## config.mk

```make
export PLATFORM = ihp-sg13g2
export DESIGN_NAME = uart_tx
export DESIGN_NICKNAME = d
export VERILOG_FILES = /design/src/rtl/uart_tx.sv
export SDC_FILE = /design/constraint.sdc
export NUM_CORES = 1
export LEC_CHECK = 0
export BUFFER_PORTS_ARGS = -buffer_cell sg13g2_buf_2
export CORE_MARGIN = 25
export CORE_UTILIZATION = 25
export DETAILED_ROUTE_END_ITERATION = 6
export GPL_ROUTABILITY_DRIVEN = 0
export GPL_TIMING_DRIVEN = 0
export SYNTH_ARGS = -nofsm -noshare
export SYNTH_HDL_FRONTEND = slang
export SYNTH_SLANG_ARGS = --single-unit
export TNS_END_PERCENT = 30
```

## constraint.sdc

```tcl
create_clock -name clk -period 1.5 [get_ports clk]
set_input_delay 0.225 -clock clk [delete_from_list [all_inputs] [get_ports clk]]
set_output_delay 0.225 -clock clk [all_outputs]
set_load 0.02 [all_outputs]
```

## src/rtl/uart_tx.sv

```systemverilog
// uart_tx: 8N1 (or 8N2) UART transmitter with a single-byte holding
// register. It accepts a byte while idle, serialises it LSB first behind a
// start bit and appends STOP_BITS stop bits. The line, ready and done
// outputs all come straight from flops.
module uart_tx #(
    parameter int CLKS_PER_BIT = 104,
    parameter int STOP_BITS    = 1
) (
    input  logic       clk,
    input  logic       rst,
    input  logic [7:0] tx_data,
    input  logic       tx_enable,
    output logic       tx_ready,
    output logic       tx_done,
    output logic       uart_txd
);

    // One counter serves every state. It is sized for the longest interval,
    // which is the whole stop period.
    localparam int STOP_CLKS = CLKS_PER_BIT * STOP_BITS;
    localparam int CNT_W     = $clog2(STOP_CLKS);

    localparam logic [CNT_W-1:0] BIT_LAST  = CNT_W'(CLKS_PER_BIT - 1);
    localparam logic [CNT_W-1:0] STOP_LAST = CNT_W'(STOP_CLKS - 1);
    localparam logic [CNT_W-1:0] CNT_ONE   = CNT_W'(1);

    typedef enum logic [1:0] {
        IDLE,
        START,
        DATA,
        STOP
    } state_e;

    state_e           state_q, state_d;
    logic [CNT_W-1:0] cnt_q, cnt_d;
    logic [2:0]       idx_q, idx_d;
    logic [7:0]       shift_q, shift_d;
    logic             txd_q, txd_d;
    logic             rdy_q, rdy_d;
    logic             done_q, done_d;

    // State, counters and registered outputs. Reset returns the line high
    // immediately, even if a frame is in flight.
    always_ff @(posedge clk or negedge rst) begin
        if (!rst) begin
            state_q <= IDLE;
            cnt_q   <= '0;
            idx_q   <= '0;
            shift_q <= '0;
            txd_q   <= 1'b1;
            rdy_q   <= 1'b1;
            done_q  <= 1'b0;
        end else begin
            state_q <= state_d;
            cnt_q   <= cnt_d;
            idx_q   <= idx_d;
            shift_q <= shift_d;
            txd_q   <= txd_d;
            rdy_q   <= rdy_d;
            done_q  <= done_d;
        end
    end

    // Next-state logic. The outputs are derived from the next state, so
    // the flopped line already shows the new bit in the cycle that follows
    // each transition.
    always_comb begin
        state_d = state_q;
        cnt_d   = cnt_q;
        idx_d   = idx_q;
        shift_d = shift_q;

        case (state_q)
            IDLE: begin
                // Requests are honoured only here. The byte is captured once
                // and is unaffected by later changes on tx_data.
                if (tx_enable) begin
                    state_d = START;
                    shift_d = tx_data;
                    cnt_d   = '0;
                end
            end
            START: begin
                if (cnt_q == BIT_LAST) begin
                    state_d = DATA;
                    cnt_d   = '0;
                    idx_d   = '0;
                end else begin
                    cnt_d = cnt_q + CNT_ONE;
                end
            end
            DATA: begin
                if (cnt_q == BIT_LAST) begin
                    cnt_d   = '0;
                    shift_d = shift_q >> 1;
                    if (idx_q == 3'd7) begin
                        state_d = STOP;
                        idx_d   = '0;
                    end else begin
                        idx_d = idx_q + 3'd1;
                    end
                end else begin
                    cnt_d = cnt_q + CNT_ONE;
                end
            end
            STOP: begin
                if (cnt_q == STOP_LAST) begin
                    state_d = IDLE;
                    cnt_d   = '0;
                end else begin
                    cnt_d = cnt_q + CNT_ONE;
                end
            end
            default: begin
                state_d = IDLE;
                cnt_d   = '0;
                idx_d   = '0;
            end
        endcase

        txd_d = 1'b1;
        if (state_d == START) begin
            txd_d = 1'b0;
        end else if (state_d == DATA) begin
            txd_d = shift_d[0];
        end
        rdy_d  = (state_d == IDLE);
        done_d = (state_q == STOP) && (state_d == IDLE);
    end

    assign uart_txd = txd_q;
    assign tx_ready = rdy_q;
    assign tx_done  = done_q;

endmodule

```

# After elaboration in Yosys (flattened, before gate mapping)
# Index checks and enable logic that the tools add are counted.
# word_totals
latchBits,0
wordCells,46
inputBits,11
romBits,0
ramBits,0
register_bits,23
memories,0
out_inout_bits,3
# classes
addsub,2
div_mod_pow,0
n_reduce_logical,8
n_lt_le_gt_ge,0
bitwise_logic,0
mux,18
shift,0
n_eq_ne,10
n_mul,0
# ops
operator,count
$mux 8,2
$pmux 8 s2,1
$mux 7,2
$pmux 7 s2,1
$mux 2,5
$mux 3,3
$pmux 2 s4,1
$add 7x1->7 const B,1
$eq 7x7->1 const B,1
$eq 2x2->1 const B,3
$ne 2x2->1 const B,3
$pmux 3 s2,1
$reduce_and 3->1,2
$eq 2x1->1 const B,2
$logic_not 2->1,2
$reduce_bool 2->1,2
$add 3x1->3 const B,1
$eq 3x3->1 const B,1
$reduce_or 3->1,1
$mux 1,2
$logic_and 1x1->1,1

# Longest topological paths before layout
# Gate-level depths: netlist of run 1.
# depth
word_depth,7
ltp_mapped,6
mapped_depth_nobuf,5

# Worst setup path before layout of run 1
# OpenSTA, ideal clock, no wires.
# synth_timing
kind,reg2reg
start,reg cnt_q[1]
end,"reg txd_q, in the netlist uart_txd"
setup_time_ns,0.128
n_path_buf,1
synth_period_minus_slack_ns,1.056
stages_incl_launch_ff,7
t_required_ns,1.372
arrival_ns,0.928
slack_ns,0.444
path_cell_list,dfrbpq_1 -> nand3_1 -> or3_2 -> buf_2 -> nor2_1 -> a22oi_1 -> o21ai_1
# synth_between
elab_chain_cells,6
elab_cells_between_ends,11
cone_classes,eq/ne (3); mux (8)
# synth_lines
item,line,text
from (decl),35,"logic [CNT_W-1:0] cnt_q, cnt_d;"
from (signal assigned),55,cnt_q <= cnt_d;
$eq 7x7->1 (*),"84, 93, 107",
"$mux 2, on equally long branches","107, 84, 93",
$pmux 2 s4,73,case (state_q)
$eq 2x2->1,124,end else if (state_d == DATA) begin
$mux 1,124,
$mux 1 (*),122,if (state_d == START) begin
to (signal assigned),58,txd_q <= txd_d;
to (decl),38,"logic txd_q, txd_d;"
# Mark *: on every way between the ends. The rest lies on a longest branch, timed or not. The select of a mux whose other input is x is not followed.
# A chain may end at the register's enable or synchronous reset.

# Worst setup path in the final report of run 1
# layout_timing
start,reg cnt_q[1]
end,"reg txd_q, in the netlist uart_txd"
# layout_between
elab_cells_between_ends,11
cone_classes,eq/ne (3); mux (8)
# layout_rtl
item,line,text
$eq 7x7->1,93,if (cnt_q == BIT_LAST) begin
$mux 8,93,
$pmux 8 s2,73,
net shift_d[0],37,"logic [7:0] shift_q, shift_d;"
$mux 1,124,
$mux 1,122,
# The timed path passes the listed nets, and every way through them passes these cells. The select of a mux whose other input is x is not followed.

==> results of run 1 <==
logic make-up (layout without fill, tap and decap cells):
family	Yosys count	count (layout)	share of synthesized area [%]
compound gates	32	32	15.4
simple gates	55	55	23.2
buf+inv	10	38	3.21
flops	23	23	55.3
xor+xnor	4	4	2.85
per-layer routing:
layer / part of all wire, % / track usage, %
Metal5: 0 / 0
Metal4: 1.1 / 0
Metal3: 43 / 3.95
Metal2: 56 / 6.47
registers in the layout (all words and copies together), names as in the netlist:
signal,cells
state_q,2
tx_done,1
shift_q,8
cnt_q,7
tx_ready,1
uart_txd,1
idx_q,3
through the flow:
stage / std cells / total power (W) / setup WS [ns]
5_1_grt: 152 / 0.00111 / 0.189
6_report: 152 / 0.00108 / 0.284
4_1_cts: 152 / 0.00109 / 0.277
3_3_place_gp: 137 / 0.000832 / 0.213
3_5_place_dp: 146 / 0.000835 / 0.310
2_1_floorplan: 124 / 0.000815 / 0.444
report_power, final:
part / switching, W / internal (W) / total (W)
combinational: 0.0000118 / 0.00000849 / 0.0000203
sequential: 0 / 0.000804 / 0.000804
clock: 0.000136 / 0.000125 / 0.000261
total: 0.000148 / 0.000937 / 0.00108
placed cells by master, fill, tap and decap left out, types with 2 or more instances in the layout:
master,n
a21oi_1,3
a22oi_1,11
and2_1,2
buf_1,13
buf_2,14
buf_4,5
dfrbpq_1,23
inv_1,6
nand2_1,21
nand2b_1,2
nand3_1,3
nand4_1,2
nor2_1,9
nor2b_1,3
nor3_1,7
o21ai_1,17
xnor2_1,2
xor2_1,2
final timing paths:
check / startpoint / endpoint / slack (ns)
setup / recovery: cnt_q[1] / uart_txd / 0.28
hold / removal: tx_data[7] / shift_q[7] / 0.19
setup reg to reg: cnt_q[1] / uart_txd / 0.28
hold reg to reg: shift_q[1] / shift_q[1] / 0.29
max in group asynchronous: rst / cnt_q[4] / 0.82
min in group asynchronous: rst / cnt_q[6] / 0.37
area by class of cell:
cell class	instances	area, sq um
plain buffers	5	38.1
clock buffers	5	72.6
clock inverters	1	5.44
fillers	538	5500
inverters	5	27.2
multi-input cells	91	846
flip-flops and latches	23	1130
repair buffers	22	183
worst register-to-register path: stages, from the launching register on:
cell      delay (ns)
dfrbpq_1        0.22
nand3_1         0.16
nor4_2          0.24
buf_1           0.22
a22oi_1         0.10
o21ai_1         0.07
o21ai_1         0.09
==> flow_summary.toml, run 1 <==
[clock_network]
holdBufCountCts = 0
cts_setup_buffers = 0
cts.repair.resized = 0
path_clk_slew_ns = 0.04
cts_buffers = 5
cts_tree = "done"
clkSinkCount = 23
cts_htree_levels = 2
clockBufferDepth = 2
clk_latency_ns = 0.19
clock-root-buffer = "buf_4"

[timing]
tns_ns = 0
setup_viol = 0
drv_fanout = 0
tightest_slew_ns = 0.247
layout_min_cycle_time_ns = 1.22
finalHoldViolCount = 0
max_slew_margin_pct = 90.2
maxSlewViolCount = 0
final.period_utilization_pct = 81.1
max_freq_ghz = 0.822
finClkSkew_ns = 0.00248
holdWs_ns = 0.192
rsz0062_at_grt = "false"

[global_routing]
grt_overflow = 0
grt_pass1_wl_mm = 5.46
antenna_found_initial = 0
grt_pass1_vias = 905
grt_max_degree = 9
gr-usage-all-layers_pct = 2.53

[logic_synthesis]
ys_ff_latch = 23
yosysUniqueCellTypes = 24
synth_warnings = 1
synth.most_common_cell = "dfrbpq_1"
synth_top_cells_by_count = "dfrbpq_1 (23), nand2_1 (21), o21ai_1 (17), a22oi_1 (11), nor2_1 (9)"
syn_inst = 124
syn-cell-area_sq_mm = 0.00204
syn-num-nets = 135
avgSynthCellArea_sq_um = 16.4
synth_flop_cell = "dfrbpq_1"
synthTopCellsByArea = "dfrbpq_1 (55%), o21ai_1 (7.6%), nand2_1 (7.5%), a22oi_1 (5.9%), nor2_1 (3.2%)"
yosysTopAreaCellShare_pct = 55.3
synth_top_area_cell = "dfrbpq_1"
ys_seq_area_share_pct = 55.3

[power]
p_leak_nw = 351
vdd_drop_max_v = 0.00458
power.density_mw_per_mm2 = 472

[flow_run]
maxCapViolCount = 0

[critical_path]
crit_family = "simple AND/OR/NAND/NOR gates"
cp_slowest_cell = "nor4_2"
path_class = "flop to flop"
r2r_cells = 6
cp.arrival_ns = 1.29
crit_path_start_kind = "flop"
slowest_delay_ns = 0.24
endpoint_kind = "flop"
path_common_cell = "o21ai_1"
path_depth = 6
cp_max_fo = 8
cp_num_buf_inv = 1
required_ns = 1.57
worstPathCellList = "nand3_1 > nor4_2 > buf_1 > a22oi_1 > o21ai_1 > o21ai_1"

[die]
chipHeight_um = 140
initial_utilization_pct = 26.1
coreArea_sq_mm = 0.00780
taps = 0
io_pins = 14
die_x_um = 140
rows = 23
dieArea_sq_mm = 0.0197

[detailed_routing]
num_vias = 920
avgRoutedWirePerCell_um = 23.7
metal3_length_mm = 1.55
drc = 0
metal4_length_um = 38
first_pass_iters = 4
route.antenna.remaining_nets = 0
drtIter0Drc = 22
finalWirelength_mm = 3.61
via_per_inst = 6.05
metal2_length_mm = 2.02

[finish]
antenna_cells = 0
drive_gt1_share_pct = 15.1
utilization_pct = 29.5
fin_nets = 164
fin_area_sq_mm = 0.00230
area_growth_pct = 12.8

[placement]
detailed_place.area_sq_mm = 0.00222
dp_hpwl_mm = 2.63
port_buffers = 13

[min_path]
min_path_type = "input port to flop"
worst_hold_path.num_cells = 3

[status]
status = "completed"
Note: power is estimated with default switching activity, not from simulation.
==> inputs of run 2 (changes only) <==
- clock period: 1.5 -> 1.1 ns (I/O delays scaled with it)
==> flow_summary.toml, run 2 (synthesis gave the netlist of run 1 again) <==
[timing]
max_slew_margin_pct = 90.4
tightest_slew_ns = 0.241
max_freq_ghz = 0.943
drv_fanout = 0
maxSlewViolCount = 0
final.period_utilization_pct = 96.4
finalWorstSetupSlack_ns = 0.0393
finClkSkew_ns = 0.00519
finalHoldViolCount = 0
rsz0062_at_grt = "true"
holdWs_ns = 0.136
setup_viol = 0
layout_min_cycle_time_ns = 1.06

[min_path]
min_path_type = "input port to flop"

[detailed_routing]
first_pass_iters = 4
via_per_inst = 5.88
route.antenna.remaining_nets = 0
finalWirelength_mm = 3.71
avgRoutedWirePerCell_um = 23.0
drtIter0Drc = 38
num_vias = 946
metal2_length_mm = 2.15
metal4_length_um = 35
drc = 0
metal3_length_mm = 1.52

[critical_path]
cp_slowest_cell = "dfrbpq_2"
worstPathCellList = "nand3_1 > or3_2 > buf_4 > nor2_2 > a22oi_1 > o21ai_1"
crit_family = "simple AND/OR/NAND/NOR gates"
crit_path_start_kind = "flop"
cp_num_buf_inv = 1
cp_max_fo = 8
endpoint_kind = "flop"
cp.arrival_ns = 1.12
required_ns = 1.16
path_class = "flop to flop"
slowest_delay_ns = 0.21

[placement]
detailed_place.area_sq_mm = 0.00222
port_buffers = 13
dp.cells = 146
dp_hpwl_mm = 2.63
pre_cts_slack_ns = -0.0896

[global_routing]
gr-usage-metal2_pct = 6.85
grt_pass1_vias = 927
antenna_found_initial = 0
busiest_layer = "Metal2"
gr-usage-all-layers_pct = 2.62
grt.metal3_usage_pct = 3.98
grt_overflow = 0
grt_max_degree = 9
grt_pass1_wl_mm = 5.64
grt_use_metal4_pct = 0

[die]
initial_utilization_pct = 26.1
die_x_um = 140
io_pins = 14
taps = 0
coreArea_sq_mm = 0.00780
dieArea_sq_mm = 0.0197
chipHeight_um = 140
rows = 23

[finish]
area_growth_pct = 18.9
antenna_cells = 0
drive_gt1_share_pct = 23.0
fin_area_sq_mm = 0.00242
regMostFlops = "shift_q"
reg_top3 = "shift_q x8, cnt_q x7, idx_q x3"
finalNonFillerCells = 161
largest_reg_flops = 8
mostFrequentLayoutCells = "nand2_1 (19), dfrbpq_1 (19), buf_1 (18)"
fin_nets = 173

[clock_network]
clk_latency_ns = 0.19
clkSinkCount = 23
path_clk_slew_ns = 0.04
cts_buffers = 5
cts_tree = "done"
clock-root-buffer = "buf_4"
clockBufferDepth = 2
cts_htree_levels = 2

[power]
vdd_drop_max_v = 0.00524
p_total_w = 0.00148
p_leak_nw = 343
power.density_mw_per_mm2 = 610

[flow_run]
maxCapViolCount = 0

[status]
status = "completed"
## run 2: changes by cell type in the layout (fill, tap and decap cells not counted), sizes merged
cell / previous run / this run
buf: 32 / 41
## run 2: area by class of cell
type,count,area (sq um)
plain buffers,5,43.5
clock buffers,5,72.6
clock inverters,1,5.44
fillers,538,5380
inverters,5,27.2
multi-input cells,91,873
flip-flops and latches,23,1130
repair buffers,31,267
## run 2: per-layer routing
metal,share of wire (%),up-vias
Metal2,58,418
Metal5,0,-
Metal1,-,522
Metal3,41,6
Metal4,0.94,0
## run 2: timing repair
| action | in CTS | in global routing |
|---|---|---|
| hold buffers | 0 | 0 |
| hold endpoints to repair | 0 | 0 |
| gates cloned | 0 | 0 |
| setup endpoints to repair | 13 | 17 |
| pin swaps | 4 | 4 |
| setup buffers | 5 | 4 |
| resized for setup | 9 | 8 |
## run 2: metrics by stage
| stage | TNS (ns) | util (%) |
|---|---|---|
| 3_3_place_gp | -1.23 | 27.6 |
| 6_report | 0 | 31.0 |
| 4_1_cts | 0 | 30.3 |
| 5_1_grt | -0.0369 | 31.0 |
| 2_1_floorplan | 0 | - |
| 3_5_place_dp | -0.468 | 28.5 |
## run 2: final timing paths
| kind | start | slack [ns] | end | cells after the start |
|---|---|---|---|---|
| worst max-delay path | cnt_q[1] | 0.04 | uart_txd | 6 |
| worst min-delay path | tx_data[7] | 0.14 | shift_q[7] | 3 |
| worst max register to register | cnt_q[1] | 0.04 | uart_txd | 6 |
| worst min register to register | shift_q[2] | 0.29 | shift_q[2] | 2 |
| max in group asynchronous | rst | 0.49 | tx_done | 3 |
| min in group asynchronous | rst | 0.30 | tx_ready | 2 |
## run 2: worst min-delay path, cell delays in order
cell	delay [ns]
buf_2	0.06
nand2_1	0.03
o21ai_1	0.04
## run 2: where the power goes
part           internal (W)  switching [W]  total (W)
clock network      0.000170       0.000182   0.000353
registers           0.00110              0    0.00110
logic             0.0000121      0.0000160  0.0000282
total               0.00128       0.000198    0.00148
==> inputs of run 3 (changes only) <==
- CORE_MARGIN: 25 -> 20
- PLACE_DENSITY_LB_ADDON: unset -> 0.3
==> flow_summary.toml, run 3 (synthesis gave the netlist of run 1 again) <==
[clock_network]
cts_htree_levels = 2
clock-root-buffer = "buf_4"
path_clk_slew_ns = 0.04
cts_buffers = 5
cts_tree = "done"
clkSinkCount = 23
clockBufferDepth = 2
clk_latency_ns = 0.19

[critical_path]
r2r_end = "uart_txd"
required_ns = 1.17
crit_family = "simple AND/OR/NAND/NOR gates"
slowest_delay_ns = 0.25
cp_slowest_cell = "or3_2"
cp_max_fo = 7
r2r_cells = 6
path_class = "flop to flop"
r2r_start = "cnt_q[1]"
endpoint_kind = "flop"
crit_path_start_kind = "flop"
cp_num_buf_inv = 1
cp.arrival_ns = 1.13
worstPathCellList = "nand3_1 > or3_2 > nor2_2 > buf_1 > or2_1 > o21ai_1"
reg2reg_slack_ns = 0.04

[timing]
max_slew_margin_pct = 90.6
setup_viol = 0
final.period_utilization_pct = 96.1
finClkSkew_ns = 0.00434
max_freq_ghz = 0.946
layout_min_cycle_time_ns = 1.06
drv_fanout = 0
tns_ns = 0
tightest_slew_ns = 0.237
rsz0062_at_grt = "true"
finalHoldViolCount = 0
maxSlewViolCount = 0

[finish]
area_growth_pct = 17.9
mostFrequentLayoutCells = "buf_1 (19), nand2_1 (19), dfrbpq_1 (18)"
largest_reg_flops = 8
reg_top3 = "shift_q x8, cnt_q x7, idx_q x3"
antenna_cells = 0
utilization_pct = 30.8
fin_nets = 173
drive_gt1_share_pct = 21.7
regMostFlops = "shift_q"

[global_routing]
grt_overflow = 0
gr-usage-all-layers_pct = 3.02
grt_max_degree = 9
grt_pass1_wl_mm = 5.74
antenna_found_initial = 0
grt_pass1_vias = 958

[min_path]
hold_start = "tx_data[7]"
min_to = "shift_q[7]"
min_path_type = "input port to flop"
worst_hold_path.num_cells = 3

[power]
p_leak_nw = 346
p_total_w = 0.00148
vdd_drop_max_v = 0.00297
power.density_mw_per_mm2 = 614

[status]
status = "completed"

[detailed_routing]
metal3_length_mm = 1.64
finalWirelength_mm = 3.57
drtIter0Drc = 24
metal2_length_mm = 1.88
drc = 0
route.antenna.remaining_nets = 0
via_per_inst = 6.01
top_layer_used = "Metal4"
avgRoutedWirePerCell_um = 22.1
first_pass_iters = 4
metal4_length_um = 39
num_vias = 967

[placement]
port_buffers = 13
dp_hpwl_mm = 2.73

[die]
io_pins = 14
dieArea_sq_mm = 0.0170
coreArea_sq_mm = 0.00780
taps = 0
rows = 23
initial_utilization_pct = 26.1
die_x_um = 130
chipHeight_um = 130

[flow_run]
maxCapViolCount = 0
run 3: cell types whose count changed in the layout (fill, tap and decap cells not counted):
cell / delta
nor2_1: +1
buf_1: +1
nand2b_1: +1
dfrbpq_1: -1
nor2_2: -1
buf_4: -2
nand2b_2: -1
dfrbpq_2: +1
buf_2: +1
run 3: how the worst max path moves through the flow:
stage / start / endpoint / slack [ns] / cells after the start
after floorplan: cnt_q[1] / uart_txd / 0.04 / 6
after global placement: cnt_q[1] / uart_txd / -0.13 / 5
final: cnt_q[1] / uart_txd / 0.04 / 6
after global routing: cnt_q[1] / uart_txd / -0.04 / 5
after CTS: cnt_q[0] / state_q[0] / -0.03 / 5
after detailed placement: cnt_q[1] / uart_txd / -0.10 / 6
run 3: layout make-up:
cell class / count / area, sq um
flip-flops and latches: 23 / 1140
plain buffers: 4 / 29.0
inverters: 5 / 27.2
clock buffers: 5 / 72.6
multi-input cells: 91 / 864
repair buffers: 32 / 269
fillers: 532 / 5400
clock inverters: 1 / 5.44
run 3: worst min-delay path: cells and delay by family:
kind            cells  cell delay (ns)
simple gates        1             0.03
buf+inv             1             0.06
compound gates      1             0.04
run 3: per-layer routing:
metal	vias up	track usage, %
Metal1	521	-
Metal5	-	0
Metal3	10	4.98
Metal2	436	7.41
Metal4	0	0
run 3: through the flow:
| stage | cell area (sq um) | instances | setup slack, ns | hold WS [ns] |
|---|---|---|---|---|
| finish | 2400 | 161 | 0.0428 | 0.135 |
| global route | 2400 | 161 | -0.0414 | 0.125 |
| CTS | 2310 | 152 | -0.0290 | 0.126 |
| detailed placement | 2220 | 146 | -0.104 | 0.284 |
| global placement | 2160 | 137 | -0.130 | 0.279 |
| floorplan | 2040 | 124 | 0.0442 | 0.261 |
run 3: report_power, final:
| group | total [W] | switching [W] | internal (W) |
|---|---|---|---|
| clock | 0.000351 | 0.000180 | 0.000170 |
| sequential | 0.00110 | 0 | 0.00110 |
| combinational | 0.0000276 | 0.0000160 | 0.0000116 |
run 3: timing repair:
item | CTS | global route
resized for setup | 4 | 10
setup buffers | 0 | 10
pin swaps | 2 | 7
hold buffers | 0 | 0
setup endpoints to repair | 10 | 15
gates cloned | 0 | 0
